**src/rtl/tpg_pkg.sv**
```systemverilog
// Shared types for the test pattern generator mode controller: field indices,
// controller states and the timing-set record. TPG_MODE_CTRL_BLANK_EN adds the BLANK state.
package tpg_pkg;

  localparam int TPG_H_BITS = 12;
  localparam int TPG_V_BITS = 12;
  localparam int N_FIELDS   = 10;

  localparam logic [3:0] F_HS_START   = 4'd0;
  localparam logic [3:0] F_HS_END     = 4'd1;
  localparam logic [3:0] F_HACT_START = 4'd2;
  localparam logic [3:0] F_HACT_END   = 4'd3;
  localparam logic [3:0] F_H_END      = 4'd4;
  localparam logic [3:0] F_VS_START   = 4'd5;
  localparam logic [3:0] F_VS_END     = 4'd6;
  localparam logic [3:0] F_VACT_START = 4'd7;
  localparam logic [3:0] F_VACT_END   = 4'd8;
  localparam logic [3:0] F_V_END      = 4'd9;

  typedef enum logic [2:0] {
    ST_IDLE    = 3'd0,
    ST_RUN     = 3'd1,
    ST_WAIT_FE = 3'd2,
`ifdef TPG_MODE_CTRL_BLANK_EN
    ST_BLANK   = 3'd4,
`endif
    ST_LOAD    = 3'd3
  } tpgState_t;

  typedef struct packed {
    logic [TPG_H_BITS-1:0] hsStart;
    logic [TPG_H_BITS-1:0] hsEnd;
    logic [TPG_H_BITS-1:0] hactStart;
    logic [TPG_H_BITS-1:0] hactEnd;
    logic [TPG_H_BITS-1:0] hEnd;
    logic [TPG_V_BITS-1:0] vsStart;
    logic [TPG_V_BITS-1:0] vsEnd;
    logic [TPG_V_BITS-1:0] vactStart;
    logic [TPG_V_BITS-1:0] vactEnd;
    logic [TPG_V_BITS-1:0] vEnd;
  } timingSet_t;

  // A mode with zero frame width or height would stall the generator.
  function automatic logic isValidSet(input timingSet_t s);
    return (s.hEnd != {TPG_H_BITS{1'b0}}) && (s.vEnd != {TPG_V_BITS{1'b0}});
  endfunction

endpackage

```
**src/rtl/tpg_mode_ctrl_if.sv**
```systemverilog
// Host/config, request handshake and generator-facing signals of the mode controller.
interface tpg_mode_ctrl_if #(
  parameter int H_BITS    = 12,
  parameter int V_BITS    = 12,
  parameter int MODE_BITS = 2
);
  logic                 cfg_wr;
  logic [MODE_BITS-1:0] cfg_idx;
  logic [3:0]           cfg_field;
  logic [15:0]          cfg_data;
  logic                 mode_req;
  logic [MODE_BITS-1:0] mode_sel;
  logic                 stop_req;
  logic                 frame_end;
  logic                 mode_ack;
  logic                 mode_err;
  logic                 tpg_en;
  logic [MODE_BITS-1:0] cur_mode;
  logic [H_BITS-1:0]    tHS_START, tHS_END, tHACT_START, tHACT_END, tH_END;
  logic [V_BITS-1:0]    tVS_START, tVS_END, tVACT_START, tVACT_END, tV_END;

  modport master (
    output cfg_wr, cfg_idx, cfg_field, cfg_data, mode_req, mode_sel, stop_req, frame_end,
    input  mode_ack, mode_err, tpg_en, cur_mode,
    input  tHS_START, tHS_END, tHACT_START, tHACT_END, tH_END,
    input  tVS_START, tVS_END, tVACT_START, tVACT_END, tV_END
  );

  modport slave (
    input  cfg_wr, cfg_idx, cfg_field, cfg_data, mode_req, mode_sel, stop_req, frame_end,
    output mode_ack, mode_err, tpg_en, cur_mode,
    output tHS_START, tHS_END, tHACT_START, tHACT_END, tH_END,
    output tVS_START, tVS_END, tVACT_START, tVACT_END, tV_END
  );
endinterface

```
**src/rtl/tpg_mode_table.sv**
```systemverilog
// Shadow store of timing modes: MODES entries of ten fields, written one field at a time,
// read combinationally so a write in the applying cycle lands only after that cycle.
module tpg_mode_table
  import tpg_pkg::*;
#(
  parameter int MODES     = 4,
  parameter int MODE_BITS = $clog2(MODES)
) (
  input  logic                 clk,
  input  logic                 rst,
  input  logic                 wrEn,
  input  logic [MODE_BITS-1:0] wrIdx,
  input  logic [3:0]           wrField,
  input  logic [15:0]          wrData,
  input  logic [MODE_BITS-1:0] rdIdx,
  output timingSet_t           rdSet
);

  timingSet_t modeTable_r [MODES];

  wire unusedDataHi_s = ^wrData[15:TPG_H_BITS];

  // Field write decode; field numbers 10..15 fall through and change nothing.
  always_ff @(posedge clk or posedge rst) begin
    if (rst) begin
      for (int i = 0; i < MODES; i++) begin
        modeTable_r[i] <= {$bits(timingSet_t){1'b0}};
      end
    end else if (wrEn) begin
      case (wrField)
        F_HS_START:   modeTable_r[wrIdx].hsStart   <= wrData[TPG_H_BITS-1:0];
        F_HS_END:     modeTable_r[wrIdx].hsEnd     <= wrData[TPG_H_BITS-1:0];
        F_HACT_START: modeTable_r[wrIdx].hactStart <= wrData[TPG_H_BITS-1:0];
        F_HACT_END:   modeTable_r[wrIdx].hactEnd   <= wrData[TPG_H_BITS-1:0];
        F_H_END:      modeTable_r[wrIdx].hEnd      <= wrData[TPG_H_BITS-1:0];
        F_VS_START:   modeTable_r[wrIdx].vsStart   <= wrData[TPG_V_BITS-1:0];
        F_VS_END:     modeTable_r[wrIdx].vsEnd     <= wrData[TPG_V_BITS-1:0];
        F_VACT_START: modeTable_r[wrIdx].vactStart <= wrData[TPG_V_BITS-1:0];
        F_VACT_END:   modeTable_r[wrIdx].vactEnd   <= wrData[TPG_V_BITS-1:0];
        F_V_END:      modeTable_r[wrIdx].vEnd      <= wrData[TPG_V_BITS-1:0];
        default: begin end
      endcase
    end
  end

  assign rdSet = modeTable_r[rdIdx];

endmodule

```
**src/rtl/tpg_mode_ctrl.sv**
```systemverilog
// Applies table modes to the pattern generator timing inputs at frame boundaries.
// TPG_MODE_CTRL_BLANK_EN: hold the generator disabled BLANK_CYC cycles after a live switch.
module tpg_mode_ctrl
  import tpg_pkg::*;
#(
  parameter int H_BITS    = 12,
  parameter int V_BITS    = 12,
  parameter int MODES     = 4,
  parameter int MODE_BITS = $clog2(MODES),
  parameter int BLANK_CYC = 16
) (
  input  logic           clk,
  input  logic           rst,
  tpg_mode_ctrl_if.slave bus
);

  tpgState_t            state_r, nextState_s;
  logic [MODE_BITS-1:0] selIdx_r, nextSel_s;
  logic                 retRun_r, nextRetRun_s;
  logic                 nextEn_s, reqSeen_s, entryOk_s;
  logic                 tpgEn_r, modeAck_r, modeErr_r;
  logic [MODE_BITS-1:0] curMode_r;
  timingSet_t           timing_r, rdSet_s;

  tpg_mode_table #(.MODES(MODES), .MODE_BITS(MODE_BITS)) u_table (
    .clk    (clk),
    .rst    (rst),
    .wrEn   (bus.cfg_wr),
    .wrIdx  (bus.cfg_idx),
    .wrField(bus.cfg_field),
    .wrData (bus.cfg_data),
    .rdIdx  (selIdx_r),
    .rdSet  (rdSet_s)
  );

  assign entryOk_s = isValidSet(rdSet_s);

`ifdef TPG_MODE_CTRL_BLANK_EN
  localparam int CNT_W = $clog2(BLANK_CYC + 1);
  logic [CNT_W-1:0] blankCnt_r;

  // Countdown of enable-low cycles; loaded as the live switch is acknowledged.
  always_ff @(posedge clk or posedge rst) begin
    if (rst) begin
      blankCnt_r <= {CNT_W{1'b0}};
    end else if (state_r == ST_LOAD && nextState_s == ST_BLANK) begin
      blankCnt_r <= CNT_W'(BLANK_CYC - 1);
    end else if (state_r == ST_BLANK && blankCnt_r != {CNT_W{1'b0}}) begin
      blankCnt_r <= blankCnt_r - CNT_W'(1);
    end
  end
`endif

  // Next-state, latched request and next enable. The ack cycle never re-arms a request.
  always_comb begin
    nextState_s  = state_r;
    nextSel_s    = selIdx_r;
    nextRetRun_s = retRun_r;
    nextEn_s     = 1'b0;
    reqSeen_s    = bus.mode_req && !modeAck_r;
    case (state_r)
      ST_IDLE: begin
        if (reqSeen_s) begin
          nextState_s  = ST_LOAD;
          nextSel_s    = bus.mode_sel;
          nextRetRun_s = 1'b0;
        end else begin
          nextState_s = ST_IDLE;
        end
      end
      ST_RUN: begin
        if (bus.stop_req) begin
          nextState_s = ST_IDLE;
        end else if (reqSeen_s) begin
          nextState_s  = bus.frame_end ? ST_LOAD : ST_WAIT_FE;
          nextSel_s    = bus.mode_sel;
          nextRetRun_s = 1'b1;
        end else begin
          nextState_s = ST_RUN;
        end
      end
      ST_WAIT_FE: begin
        if (bus.stop_req) begin
          nextState_s = ST_IDLE;
        end else if (bus.frame_end) begin
          nextState_s = ST_LOAD;
        end else begin
          nextState_s = ST_WAIT_FE;
        end
      end
      ST_LOAD: begin
        if (entryOk_s) begin
`ifdef TPG_MODE_CTRL_BLANK_EN
          nextState_s = retRun_r ? ST_BLANK : ST_RUN;
`else
          nextState_s = ST_RUN;
`endif
        end else begin
          nextState_s = retRun_r ? ST_RUN : ST_IDLE;
        end
      end
`ifdef TPG_MODE_CTRL_BLANK_EN
      ST_BLANK: begin
        if (blankCnt_r == {CNT_W{1'b0}}) begin
          nextState_s = ST_RUN;
        end else begin
          nextState_s = ST_BLANK;
        end
      end
`endif
      default: nextState_s = ST_IDLE;
    endcase

    // A live switch keeps the generator running through the LOAD cycle.
    case (nextState_s)
      ST_RUN:     nextEn_s = 1'b1;
      ST_WAIT_FE: nextEn_s = 1'b1;
      ST_LOAD:    nextEn_s = nextRetRun_s;
      default:    nextEn_s = 1'b0;
    endcase
  end

  // State register and handshake outputs.
  always_ff @(posedge clk or posedge rst) begin
    if (rst) begin
      state_r   <= ST_IDLE;
      selIdx_r  <= {MODE_BITS{1'b0}};
      retRun_r  <= 1'b0;
      tpgEn_r   <= 1'b0;
      modeAck_r <= 1'b0;
      modeErr_r <= 1'b0;
    end else begin
      state_r   <= nextState_s;
      selIdx_r  <= nextSel_s;
      retRun_r  <= nextRetRun_s;
      tpgEn_r   <= nextEn_s;
      modeAck_r <= (state_r == ST_LOAD);
      modeErr_r <= (state_r == ST_LOAD) && !entryOk_s;
    end
  end

  // Applied timing set; changes only when a valid entry is loaded.
  always_ff @(posedge clk or posedge rst) begin
    if (rst) begin
      timing_r  <= {$bits(timingSet_t){1'b0}};
      curMode_r <= {MODE_BITS{1'b0}};
    end else if (state_r == ST_LOAD && entryOk_s) begin
      timing_r  <= rdSet_s;
      curMode_r <= selIdx_r;
    end
  end

  assign bus.mode_ack    = modeAck_r;
  assign bus.mode_err    = modeErr_r;
  assign bus.tpg_en      = tpgEn_r;
  assign bus.cur_mode    = curMode_r;
  assign bus.tHS_START   = H_BITS'(timing_r.hsStart);
  assign bus.tHS_END     = H_BITS'(timing_r.hsEnd);
  assign bus.tHACT_START = H_BITS'(timing_r.hactStart);
  assign bus.tHACT_END   = H_BITS'(timing_r.hactEnd);
  assign bus.tH_END      = H_BITS'(timing_r.hEnd);
  assign bus.tVS_START   = V_BITS'(timing_r.vsStart);
  assign bus.tVS_END     = V_BITS'(timing_r.vsEnd);
  assign bus.tVACT_START = V_BITS'(timing_r.vactStart);
  assign bus.tVACT_END   = V_BITS'(timing_r.vactEnd);
  assign bus.tV_END      = V_BITS'(timing_r.vEnd);

endmodule

```
**src/flat_wrapper.sv**
```systemverilog
// flat-port wrapper written by rule: the top's interface ports become plain ports
module tpg_mode_ctrl_flat import tpg_pkg::*;
#(
  parameter int H_BITS    = 12,
  parameter int V_BITS    = 12,
  parameter int MODES     = 4,
  parameter int MODE_BITS = $clog2(MODES),
  parameter int BLANK_CYC = 16
)
  (clk, rst, bus_cfg_wr, bus_cfg_idx, bus_cfg_field, bus_cfg_data, bus_mode_req, bus_mode_sel, bus_stop_req, bus_frame_end, bus_mode_ack, bus_mode_err, bus_tpg_en, bus_cur_mode, bus_tHS_START, bus_tHS_END, bus_tHACT_START, bus_tHACT_END, bus_tH_END, bus_tVS_START, bus_tVS_END, bus_tVACT_START, bus_tVACT_END, bus_tV_END);
  tpg_mode_ctrl_if #(.H_BITS(H_BITS), .V_BITS(V_BITS), .MODE_BITS(MODE_BITS)) bus_i ();
  input  logic clk;
  input  logic rst;
  input wire logic [$bits(bus_i.cfg_wr)-1:0] bus_cfg_wr;
  input wire logic [$bits(bus_i.cfg_idx)-1:0] bus_cfg_idx;
  input wire logic [$bits(bus_i.cfg_field)-1:0] bus_cfg_field;
  input wire logic [$bits(bus_i.cfg_data)-1:0] bus_cfg_data;
  input wire logic [$bits(bus_i.mode_req)-1:0] bus_mode_req;
  input wire logic [$bits(bus_i.mode_sel)-1:0] bus_mode_sel;
  input wire logic [$bits(bus_i.stop_req)-1:0] bus_stop_req;
  input wire logic [$bits(bus_i.frame_end)-1:0] bus_frame_end;
  output wire logic [$bits(bus_i.mode_ack)-1:0] bus_mode_ack;
  output wire logic [$bits(bus_i.mode_err)-1:0] bus_mode_err;
  output wire logic [$bits(bus_i.tpg_en)-1:0] bus_tpg_en;
  output wire logic [$bits(bus_i.cur_mode)-1:0] bus_cur_mode;
  output wire logic [$bits(bus_i.tHS_START)-1:0] bus_tHS_START;
  output wire logic [$bits(bus_i.tHS_END)-1:0] bus_tHS_END;
  output wire logic [$bits(bus_i.tHACT_START)-1:0] bus_tHACT_START;
  output wire logic [$bits(bus_i.tHACT_END)-1:0] bus_tHACT_END;
  output wire logic [$bits(bus_i.tH_END)-1:0] bus_tH_END;
  output wire logic [$bits(bus_i.tVS_START)-1:0] bus_tVS_START;
  output wire logic [$bits(bus_i.tVS_END)-1:0] bus_tVS_END;
  output wire logic [$bits(bus_i.tVACT_START)-1:0] bus_tVACT_START;
  output wire logic [$bits(bus_i.tVACT_END)-1:0] bus_tVACT_END;
  output wire logic [$bits(bus_i.tV_END)-1:0] bus_tV_END;
  assign bus_i.cfg_wr = bus_cfg_wr;
  assign bus_i.cfg_idx = bus_cfg_idx;
  assign bus_i.cfg_field = bus_cfg_field;
  assign bus_i.cfg_data = bus_cfg_data;
  assign bus_i.mode_req = bus_mode_req;
  assign bus_i.mode_sel = bus_mode_sel;
  assign bus_i.stop_req = bus_stop_req;
  assign bus_i.frame_end = bus_frame_end;
  assign bus_mode_ack = bus_i.mode_ack;
  assign bus_mode_err = bus_i.mode_err;
  assign bus_tpg_en = bus_i.tpg_en;
  assign bus_cur_mode = bus_i.cur_mode;
  assign bus_tHS_START = bus_i.tHS_START;
  assign bus_tHS_END = bus_i.tHS_END;
  assign bus_tHACT_START = bus_i.tHACT_START;
  assign bus_tHACT_END = bus_i.tHACT_END;
  assign bus_tH_END = bus_i.tH_END;
  assign bus_tVS_START = bus_i.tVS_START;
  assign bus_tVS_END = bus_i.tVS_END;
  assign bus_tVACT_START = bus_i.tVACT_START;
  assign bus_tVACT_END = bus_i.tVACT_END;
  assign bus_tV_END = bus_i.tV_END;
  tpg_mode_ctrl #(.H_BITS(H_BITS), .V_BITS(V_BITS), .MODES(MODES), .MODE_BITS(MODE_BITS), .BLANK_CYC(BLANK_CYC)) u_core (.clk(clk), .rst(rst), .bus(bus_i));
endmodule
```
**config.mk**
```make
export PLATFORM = ihp-sg13g2
export DESIGN_NAME = tpg_mode_ctrl_flat
export DESIGN_NICKNAME = d
export VERILOG_FILES = /design/src/rtl/tpg_pkg.sv /design/src/rtl/tpg_mode_ctrl_if.sv /design/src/rtl/tpg_mode_table.sv /design/src/rtl/tpg_mode_ctrl.sv /design/src/flat_wrapper.sv
export SDC_FILE = /design/constraint.sdc
export NUM_CORES = 1
export LEC_CHECK = 0
export BUFFER_PORTS_ARGS = -buffer_cell sg13g2_buf_2
export CAP_MARGIN = 10
export CORE_ASPECT_RATIO = 1.1
export CORE_UTILIZATION = 55
export DETAILED_ROUTE_END_ITERATION = 12
export PLACE_DENSITY = 0.76
export REMOVE_ABC_BUFFERS = 1
export SLEW_MARGIN = 25
export SYNTH_ARGS = -nofsm -noshare
export SYNTH_HDL_FRONTEND = slang
export SYNTH_SLANG_ARGS = --single-unit
export TNS_END_PERCENT = 1
```
**constraint.sdc**
```tcl
create_clock -name clk -period 20.7 [get_ports clk]
set_input_delay 3.105 -clock clk [delete_from_list [all_inputs] [get_ports clk]]
set_output_delay 3.105 -clock clk [all_outputs]
set_load 0.02 [all_outputs]
```
# == Yosys cells after proc, flatten, opt, wreduce, memory -nomap -nowiden ==
# Cells that the tools add are included.
# word_totals
reg_bits,611
latch_bits,0
mem_bits_rw,0
mem_bits_ro,0
in_bits,30
output_inout_bits,125
elab_cells,144
n_memories,0
# classes
addsub,0
multipliers,0
div_mod_pow,0
magnitude_cmp,3
eq_ne,16
shifts,0
muxes,50
n_bitwise,2
reduce_logical,16
# op_table
cell,n
$bwmux 480,10
$pmux 480 s10,1
$demux 120 s2,10
$mux 120,3
$bmux 120 s2,1
$mux 108,1
$mux 96,1
$mux 84,1
$mux 72,1
$mux 60,1
$mux 48,1
$mux 36,1
$mux 24,1
$reduce_bool 12->1,2
$eq 4x3->1 const B,4
$eq 3x2->1 const B,4
$mux 12,1
$mux 3,4
$pmux 3 s4,1
$reduce_bool 10->1,1
$eq 4x2->1 const B,2
$eq 4x4->1 const B,2
$eq 3x1->1 const B,2
$ge 3x3->1 const B,2
15 further kinds,29

# == Depth between registers and ports, before layout ==
# Gate-level depths: netlist (run 1).
# depth
word_depth,11
mapped_depth,10
mapped_depth_nobuf,5

# == Hierarchy ==
# A second synthesis (run 1) with hierarchy kept.
# hier_totals
cells_unflattened,1623
hier_area_um2,49161.1
# modules_own_cells
mod,n_inst,cells_per_inst,area_each_um2,seq_area_each_um2
tpg_mode_table,1,1310,39675.5,23514.6
tpg_mode_ctrl,1,313,9485.6,6368.5

# == Worst setup path before layout (run 1) ==
# Ideal clock, no wire load.
# synth_path
path_type,in2reg
start,input bus_cfg_field[0]
end,register u_core.u_table.modeTable_r[0] in the netlist's numbering
setup_ps,122
arrival_ps,4027
t_required_ps,20578
path_slack_ps,16551
path_stages,7
n_path_buf,3
cell_sequence,buf_1 > nor2b_1 > nand4_1 > buf_2 > nor2_1 > buf_2 > mux2_1
# synth_between
elab_chain_cells,3
elab_cells_between_ends,13
cone_classes,eq/ne: 9; mux: 1; reduce/logical: 3
# synth_lines
element,line_no,text
"start, declared",flat_wrapper.sv:16,input wire logic [$bits(bus_i.cfg_field)-1:0] bus_cfg_field;
"$eq 4x4->1, or another cell as far along",tpg_mode_table.sv:30,case (wrField)
$reduce_bool 10->1 (no source line),-,
$reduce_and 2->1 (no source line),-,
"end signal, assigned by index",tpg_mode_table.sv:27,modeTable_r[i] <= {$bits(timingSet_t){1'b0}};
"end, declared",tpg_mode_table.sv:19,timingSet_t modeTable_r [MODES];
# Several ways; a longest one is shown, not always the timed one.
# A chain may end at the register's enable or synchronous reset.

==> impl_summary.log, run 1 <==
[metrics] run status: finished with violations
[metrics] violated checks: fanout limit
[metrics] final-stage net count: 1967
[metrics] highest achievable clock rate: approximately 190 MHz
[metrics] placement-stage cell area: 49500 um2
[metrics] number of gates resized after CTS: 0
[metrics] Avg WL per Cell: 41.8 um
[metrics] cts hold-fix bufs: 0
[metrics] TAP cells: 0
[metrics] largest net degree at the start of global routing: 17
[metrics] global-route Metal3 utilization: 0.160
[metrics] setup slack, reg-to-reg: 16.87 ns
[metrics] H-tree lvl count: 4
[metrics] total half-perimeter wirelength after legalization and detailed placement: 59700 um
[metrics] Worst Reg2Reg Path Length in Cells: 13
[metrics] syn_area_per_cell: 30.2 um2
[metrics] CP required: 20.84 ns
[metrics] commonest cells in the netlist: sg13g2_dfrbpq_1, sg13g2_mux2_1, sg13g2_mux4_1, sg13g2_buf_1
[metrics] DIE AREA: 109000 um2
[metrics] peak fanout along the critical path: 8
[metrics] Worst setup EP type: asynchronous set/reset pin
[metrics] Routed Antenna Nets: 0
[metrics] Synth Cell Area: 47900 um2
[metrics] number of slew-limit violations in the final report: 0
[metrics] dominant cells by area after synthesis: sg13g2_dfrbpq_1, sg13g2_mux2_1, sg13g2_mux4_1, sg13g2_buf_1, sg13g2_buf_16
[metrics] clock root cell: sg13g2_buf_16
[metrics] buffer and inverter count on the worst path: 11
[metrics] Final min period: 5.19 ns
[metrics] drt via density: 7.33
[metrics] leakage power figure: 2.46 uW
[metrics] most congested layer reported by global routing: Metal2
[metrics] Clock Pin Slew Worst Setup and Hold Paths: 0.02 ns
[metrics] worst endpoint data arrival time: 5.32 ns
[metrics] detailed-route DRC error count: 0
[metrics] number of max-fanout violations in the final report: 1
[metrics] endpoint of the worst register-to-register path: u_core.bus.tHS_END[6]
[metrics] CTS buffer count: 94
[metrics] cell type group with the largest total delay on the critical path: buffers and inverters
[metrics] worst reg2reg startpoint: u_core.selIdx_r[1]
[metrics] Tcrit/Tclk final: 0.251
[metrics] Synth warnings: 1
[metrics] Crit Path Class: input port to asynchronous set/reset pin
[metrics] clock latency on the worst-skew pair: 0.32 ns
[metrics] CP Launch Type: input port
[metrics] Buffers on Ports: 150
[metrics] final setup skew: around 0.0057 ns
[metrics] P per Cell Area: 70.5 nW/um2
[metrics] area added between synthesis and finish: 12.6%
[metrics] number of cells on the critical path: 11
[metrics] max reg flops: 480
[metrics] RSZ-0062 raised after global routing: false
[metrics] cell type with the highest occurrence count on the critical path: sg13g2_buf_1
[metrics] global-route wire length before repair: 124000 um
[metrics] cell with the biggest individual delay on the critical path: sg13g2_buf_1
[metrics] Yosys top cell by area: sg13g2_dfrbpq_1
[metrics] number of fillers in the final layout: 3649
[metrics] CTS sink cnt: between 600 and 700
[metrics] Top FF cell, synth: sg13g2_dfrbpq_1
[metrics] count of unique library cells instantiated by Yosys: 23
[metrics] diodes inserted: 0
[metrics] initial antenna violation count: 0
[metrics] worst slew pin tran: 0.584 ns
[metrics] TritonCTS clock tree: done
[metrics] total power: around 3800 uW
[metrics] Placeable Area: 86000 um2
[metrics] number of violations of the max-capacitance limit: 0
[metrics] final WL: 81100 um
[metrics] initial standard-cell utilization of the core: 0.557
[metrics] number of global-route vias before repair: 16.2k
[metrics] total overflow reported by the global router: 0
[metrics] fraction of layout instances using a drive strength above 1: 0.129
[metrics] most instantiated library cell after synthesis: sg13g2_dfrbpq_1
[metrics] floorplan die height: 344 um
[metrics] longest individual stage delay on the worst path: about 0.27 ns
[metrics] total I/O pin count: 155
[metrics] capture point of the worst path: u_core.u_table.modeTable_r[208]
[metrics] vias after detailed routing: 14.2k
[metrics] portion of synthesized cell area occupied by the leading cell type: 0.624
[metrics] placement row count: ~80
[metrics] global routing usage on Metal4: 0
[metrics] sequential element share of the synthesized area: 0.624
[metrics] post-CTS setup buffer count: 0
[metrics] number of iterations in the first detailed-routing pass: 4
[metrics] synthesized netlist cell count: 1583
[metrics] final weighted congestion of routability-driven global placement: 0.473
[metrics] maximum clock insertion buffer count: 3
[metrics] relative max-transition margin: 0.767
[metrics] final core occ: 0.627
[metrics] DIE WIDTH: 316 um
[metrics] Fin. Hold Viols: 0
[metrics] timing startpoint of the critical path: rst
[metrics] sum of negative setup slack: 0 ns
[metrics] final setup violation count: 0
[metrics] global routing usage summed across all routing layers: 0.0971
[metrics] number of flip-flops and latches in the synthesized netlist: 610
[metrics] number of DRC markers after the initial detailed-route iteration: 687
[metrics] worst hold path class: register to register
[metrics] final instance area: 53900 um2
[metrics] register with the highest flop count: u_core.u_table.modeTable_r
[metrics] Metal2 Usage GRT: 0.234
[metrics] cells along the critical path: buf_2 -> inv_1 -> buf_1 -> buf_1 -> buf_1 -> buf_1 -> buf_1 -> buf_1 -> buf_1 -> buf_1 -> buf_1
[metrics] VDD IR-drop max: roughly 0.63 mV
==> per-stage QoR <==
step | hold slack, ns | setup slack (ns) | instances
final | 0.313 | 15.51 | 1939
after global routing | 0.321 | 15.33 | 1939
after CTS | 0.316 | 15.54 | 1939
after detailed placement | 0.309 | 15.17 | 1841
after global placement | 0.294 | 15.23 | 1841
after floorplan | 0.272 | 7.15 | 1428
==> cell type report <==
class / instances / area (um2) / area share
repair buffers: 413 / 3270 / 0.0606
clock buffers: 98 / 4450 / 0.0824
flip-flops and latches: 610 / 29900 / 0.554
inverters: 8 / 43.5 / 0.000808
multi-input cells: 810 / 16300 / 0.302
==> cells by family (layout without fill, tap and decap cells) <==
group	Yosys count	in the layout	share of synthesized area
flip-flops	610	610	0.624
multiplexers	726	726	0.325
AND/OR/NAND/NOR	74	74	0.0127
buffers and inverters	163	519	0.0359
AO/OA/AOI/OAI	10	10	0.00204
==> per-layer routing <==
| layer | wire [um] | share of wire |
|---|---|---|
| Metal5 | 0 | 0 |
| Metal2 | 43400 | 0.53 |
| Metal4 | 588 | 0.0072 |
| Metal3 | 37200 | 0.46 |
==> cells in the final DEF, fill, tap and decap left out <==
cell type and count:
sg13g2_nor2_1 43, sg13g2_a21o_1 1, sg13g2_buf_16 98, sg13g2_mux4_1 120, sg13g2_a22oi_1 2, sg13g2_nand2_1 9, sg13g2_nor3_2 2, sg13g2_inv_1 8
sg13g2_nor4_1 6, sg13g2_o21ai_1 2, sg13g2_and3_2 1, sg13g2_nand2b_1 4, sg13g2_dfrbpq_1 610, sg13g2_nand4_1 2, sg13g2_nand3_1 4, sg13g2_buf_2 150
sg13g2_nor2b_1 2, sg13g2_mux2_1 606, sg13g2_a21oi_1 5, sg13g2_or2_1 1, sg13g2_buf_1 263
==> report_power, final <==
part	total [uW]	switching [uW]	internal, uW
logic	773	315	458
registers	2000	81.5	1920
clock network	1030	342	687
total	3800	738	3060
==> worst min path at each step <==
stage	start	slack, ns	to	depth (start not counted)
final	u_core.bus.tHACT_END[6]	0.31	u_core.bus.tHACT_END[6]	1
after global routing	u_core.bus.tHS_END[4]	0.32	u_core.bus.tHS_END[4]	1
after CTS	u_core.bus.tHACT_START[5]	0.32	u_core.bus.tHACT_START[5]	1
after detailed placement	u_core.bus.tHACT_START[5]	0.31	u_core.bus.tHACT_START[5]	1
after global placement	u_core.retRun_r	0.29	u_core.retRun_r	2
after floorplan	u_core.retRun_r	0.27	u_core.retRun_r	2
(Power assumes the default switching activity.)
==> run 2: changes to the inputs <==
- CORE_UTILIZATION: 55 -> 54
- PLACE_DENSITY: 0.76 -> 0.78
- clock period: 20.7 -> 4.45 ns (I/O delays scaled with it)
==> run 2 against run 1 <==
Net effect:
- the run still ends with fanout limit unresolved
- die area grew 1.7%
- final area is 0.13% higher
- setup slack got worse by 14 ns
- cell count is 0.46% higher
- register-to-register slack got worse by 15 ns
- first-iteration DRC count shrank 12%
- clock power increased to 4.7 times the previous value
- worst hold slack worse by 0.015 ns
- sequential power rose to 4.6 times the previous value
- critical endpoint is now u_core.bus.tH_END[3]
==> impl_summary.log, run 2 (synthesized netlist as in run 1, its figures left out) <==
[metrics] initial antenna violation count: 0 (unchanged)
[metrics] cell type group with the largest total delay on the critical path: buffers and inverters
[metrics] final core occ: 0.615 (-0.0121)
[metrics] most frequent standard cell in the layout excluding fill and tap cells: sg13g2_dfrbpq_1
[metrics] area added between synthesis and finish: 12.8%
[metrics] worst slack at placement: 1.55 ns (-13.62 ns)
[metrics] placement row count: 82 (+1.2%)
[metrics] violated checks: fanout limit
[metrics] worst hold path class: register to register
[metrics] Fin. Hold Viols: 0 (unchanged)
[metrics] post-CTS setup buffer count: 0 (unchanged)
[metrics] vias after detailed routing: 14.2k (+0.15%)
[metrics] highest achievable clock rate: between 300 and 400 MHz
[metrics] RSZ-0062 raised after global routing: false
[metrics] total overflow reported by the global router: 0 (unchanged)
[metrics] number of violations of the max-capacitance limit: 0 (unchanged)
[metrics] TritonCTS clock tree: done
[metrics] CP Launch Type: register
[metrics] final WL: 82000 um (+1.1%)
[metrics] relative max-transition margin: 0.749 (-0.0175)
[metrics] number of global-route vias before repair: 16.0k (-0.87%)
[metrics] Post-Layout Cell Count: 1948 (+0.46%)
[metrics] cts hold-fix bufs: 0 (unchanged)
[metrics] max reg flops: 480 (unchanged)
[metrics] fraction of layout instances using a drive strength above 1: 0.130 (+0.000429)
[metrics] P per Cell Area: 328 nW/um2 (+360%)
[metrics] Buffers on Ports: 150 (unchanged)
[metrics] clock latency on the worst-skew pair: 0.33 ns (about the same)
[metrics] floorplan die height: 347 um (+0.83%)
[metrics] final-stage net count: 1976 (+0.46%)
[metrics] DIE AREA: 111000 um2 (+1.7%)
[metrics] number of DRC markers after the initial detailed-route iteration: 605 (-12%)
[metrics] largest net degree at the start of global routing: 17 (unchanged)
[metrics] Routed Antenna Nets: 0 (unchanged)
[metrics] Tcrit/Tclk final: 0.633
[metrics] run status: finished with violations
[metrics] cell type with the highest occurrence count on the critical path: sg13g2_buf_1
[metrics] diodes inserted: 0 (unchanged)
[metrics] CP required: 4.66 ns (-16.18 ns)
[metrics] Placed Instances: 1850 (+0.49%)
[metrics] H-tree lvl count: 4 (unchanged)
[metrics] global routing usage summed across all routing layers: 0.0954 (-0.00166)
[metrics] buffer and inverter count on the worst path: 4 (-7)
[metrics] tightest hold margin: 0.298 ns (-0.0146 ns)
[metrics] total power: 17700 uW (+370%)
[metrics] detailed-route DRC error count: 0 (unchanged)
[metrics] maximum clock insertion buffer count: 3 (unchanged)
[metrics] Crit Path Class: register to register
[metrics] cell with the biggest individual delay on the critical path: sg13g2_mux4_1
[metrics] final setup skew: 0.00624 ns (+0.000541 ns)
[metrics] CTS sink cnt: 610 (unchanged)
[metrics] number of iterations in the first detailed-routing pass: 4 (unchanged)
[metrics] Setup WS post-layout: 1.63 ns (-13.88 ns)
[metrics] drt via density: 7.31 (-0.32%)
[metrics] VDD IR-drop max: 6.11 mV (+870%)
[metrics] cells along the critical path: buf_1 -> mux4_1 -> nor4_1 -> nand3_1 -> and3_2 -> buf_1 -> buf_1 -> buf_1 -> mux2_1
[metrics] final setup violation count: 0 (unchanged)
[metrics] worst endpoint data arrival time: 3.02 ns (-2.30 ns)
[metrics] number of max-fanout violations in the final report: 1 (unchanged)
[metrics] register with the highest flop count: u_core.u_table.modeTable_r
[metrics] number of gates resized after CTS: 0 (unchanged)
[metrics] Worst setup EP type: register
[metrics] Placeable Area: 87800 um2 (+2.1%)
[metrics] longest individual stage delay on the worst path: 0.39 ns (+0.12 ns)
[metrics] Clock Pin Slew Worst Setup and Hold Paths: 0.02 ns (about the same)
[metrics] global-route wire length before repair: 124000 um (about the same)
[metrics] commonest cells after routing, fill and taps aside: sg13g2_dfrbpq_1, sg13g2_mux2_1, sg13g2_buf_1, sg13g2_buf_2, sg13g2_mux4_1
[metrics] Avg WL per Cell: 42.1 um (+0.63%)
[metrics] TAP cells: 0 (unchanged)
[metrics] DIE WIDTH: 319 um (+0.82%)
[metrics] clock root cell: sg13g2_buf_16
[metrics] worst slew pin tran: 0.628 ns (+0.0438 ns)
[metrics] number of slew-limit violations in the final report: 0 (unchanged)
[metrics] total I/O pin count: 155 (unchanged)
[metrics] total half-perimeter wirelength after legalization and detailed placement: 59700 um (about the same)
[metrics] final weighted congestion of routability-driven global placement: 0.488 (+3.1%)
[metrics] Final min period: 2.82 ns
[metrics] initial standard-cell utilization of the core: 0.545 (-0.0115)
[metrics] leakage power figure: 2.56 uW (+4.4%)
[metrics] peak fanout along the critical path: 8 (unchanged)
[metrics] CTS buffer count: 94 (unchanged)
==> run 2: changes by cell type in the layout (fill, tap and decap cells not counted), sizes merged <==
cell	change
buf	+9
==> run 2: worst paths after layout <==
check / from / to / slack (ns) / cells past startpoint
max: u_core.selIdx_r[1] / u_core.bus.tH_END[3] / 1.63 / 9
min: u_core.retRun_r / u_core.retRun_r / 0.30 / 2
max reg2reg: u_core.selIdx_r[1] / u_core.bus.tH_END[3] / 1.63 / 9
min reg2reg: u_core.retRun_r / u_core.retRun_r / 0.30 / 2
max in group asynchronous: rst / u_core.u_table.modeTable_r[99] / 2.44 / 7
min in group asynchronous: rst / u_core.u_table.modeTable_r[319] / 0.79 / 2
==> run 2: where the power goes <==
part	switching, uW	internal (uW)
registers	382	8910
logic	1460	2130
clock network	1600	3200
total	3440	14200
==> run 2: layout make-up <==
class	instances	area [um2]
Sequential cell	610	29900
Fill cell	3805	33800
Timing Repair Buffer	422	3340
Clock buffer	98	4450
Multi-Input combinational cell	810	16300
Inverter	8	43.5
==> run 2: routing by layer <==
metal	GRT usage	vias to the layer above	wire (um)
Metal4	0	2	412
Metal3	0.157	84	37700
Metal2	0.231	7011	43900
Metal1	-	7143	-
Metal5	0	-	5
==> run 2: worst min-delay path: cells and delay by family (launching register included) <==
kind           cells  cell delay (ns)
AO/OA/AOI/OAI      2             0.08
flip-flops         1             0.19
==> run 2: per-stage QoR <==
step           cell area (um2)  setup TNS, ns
3_5_place_dp             49500              0
2_1_floorplan            46200       -4131.60
5_1_grt                  54000              0
6_report                 54000              0
4_1_cts                  54000              0
3_3_place_gp             49500              0
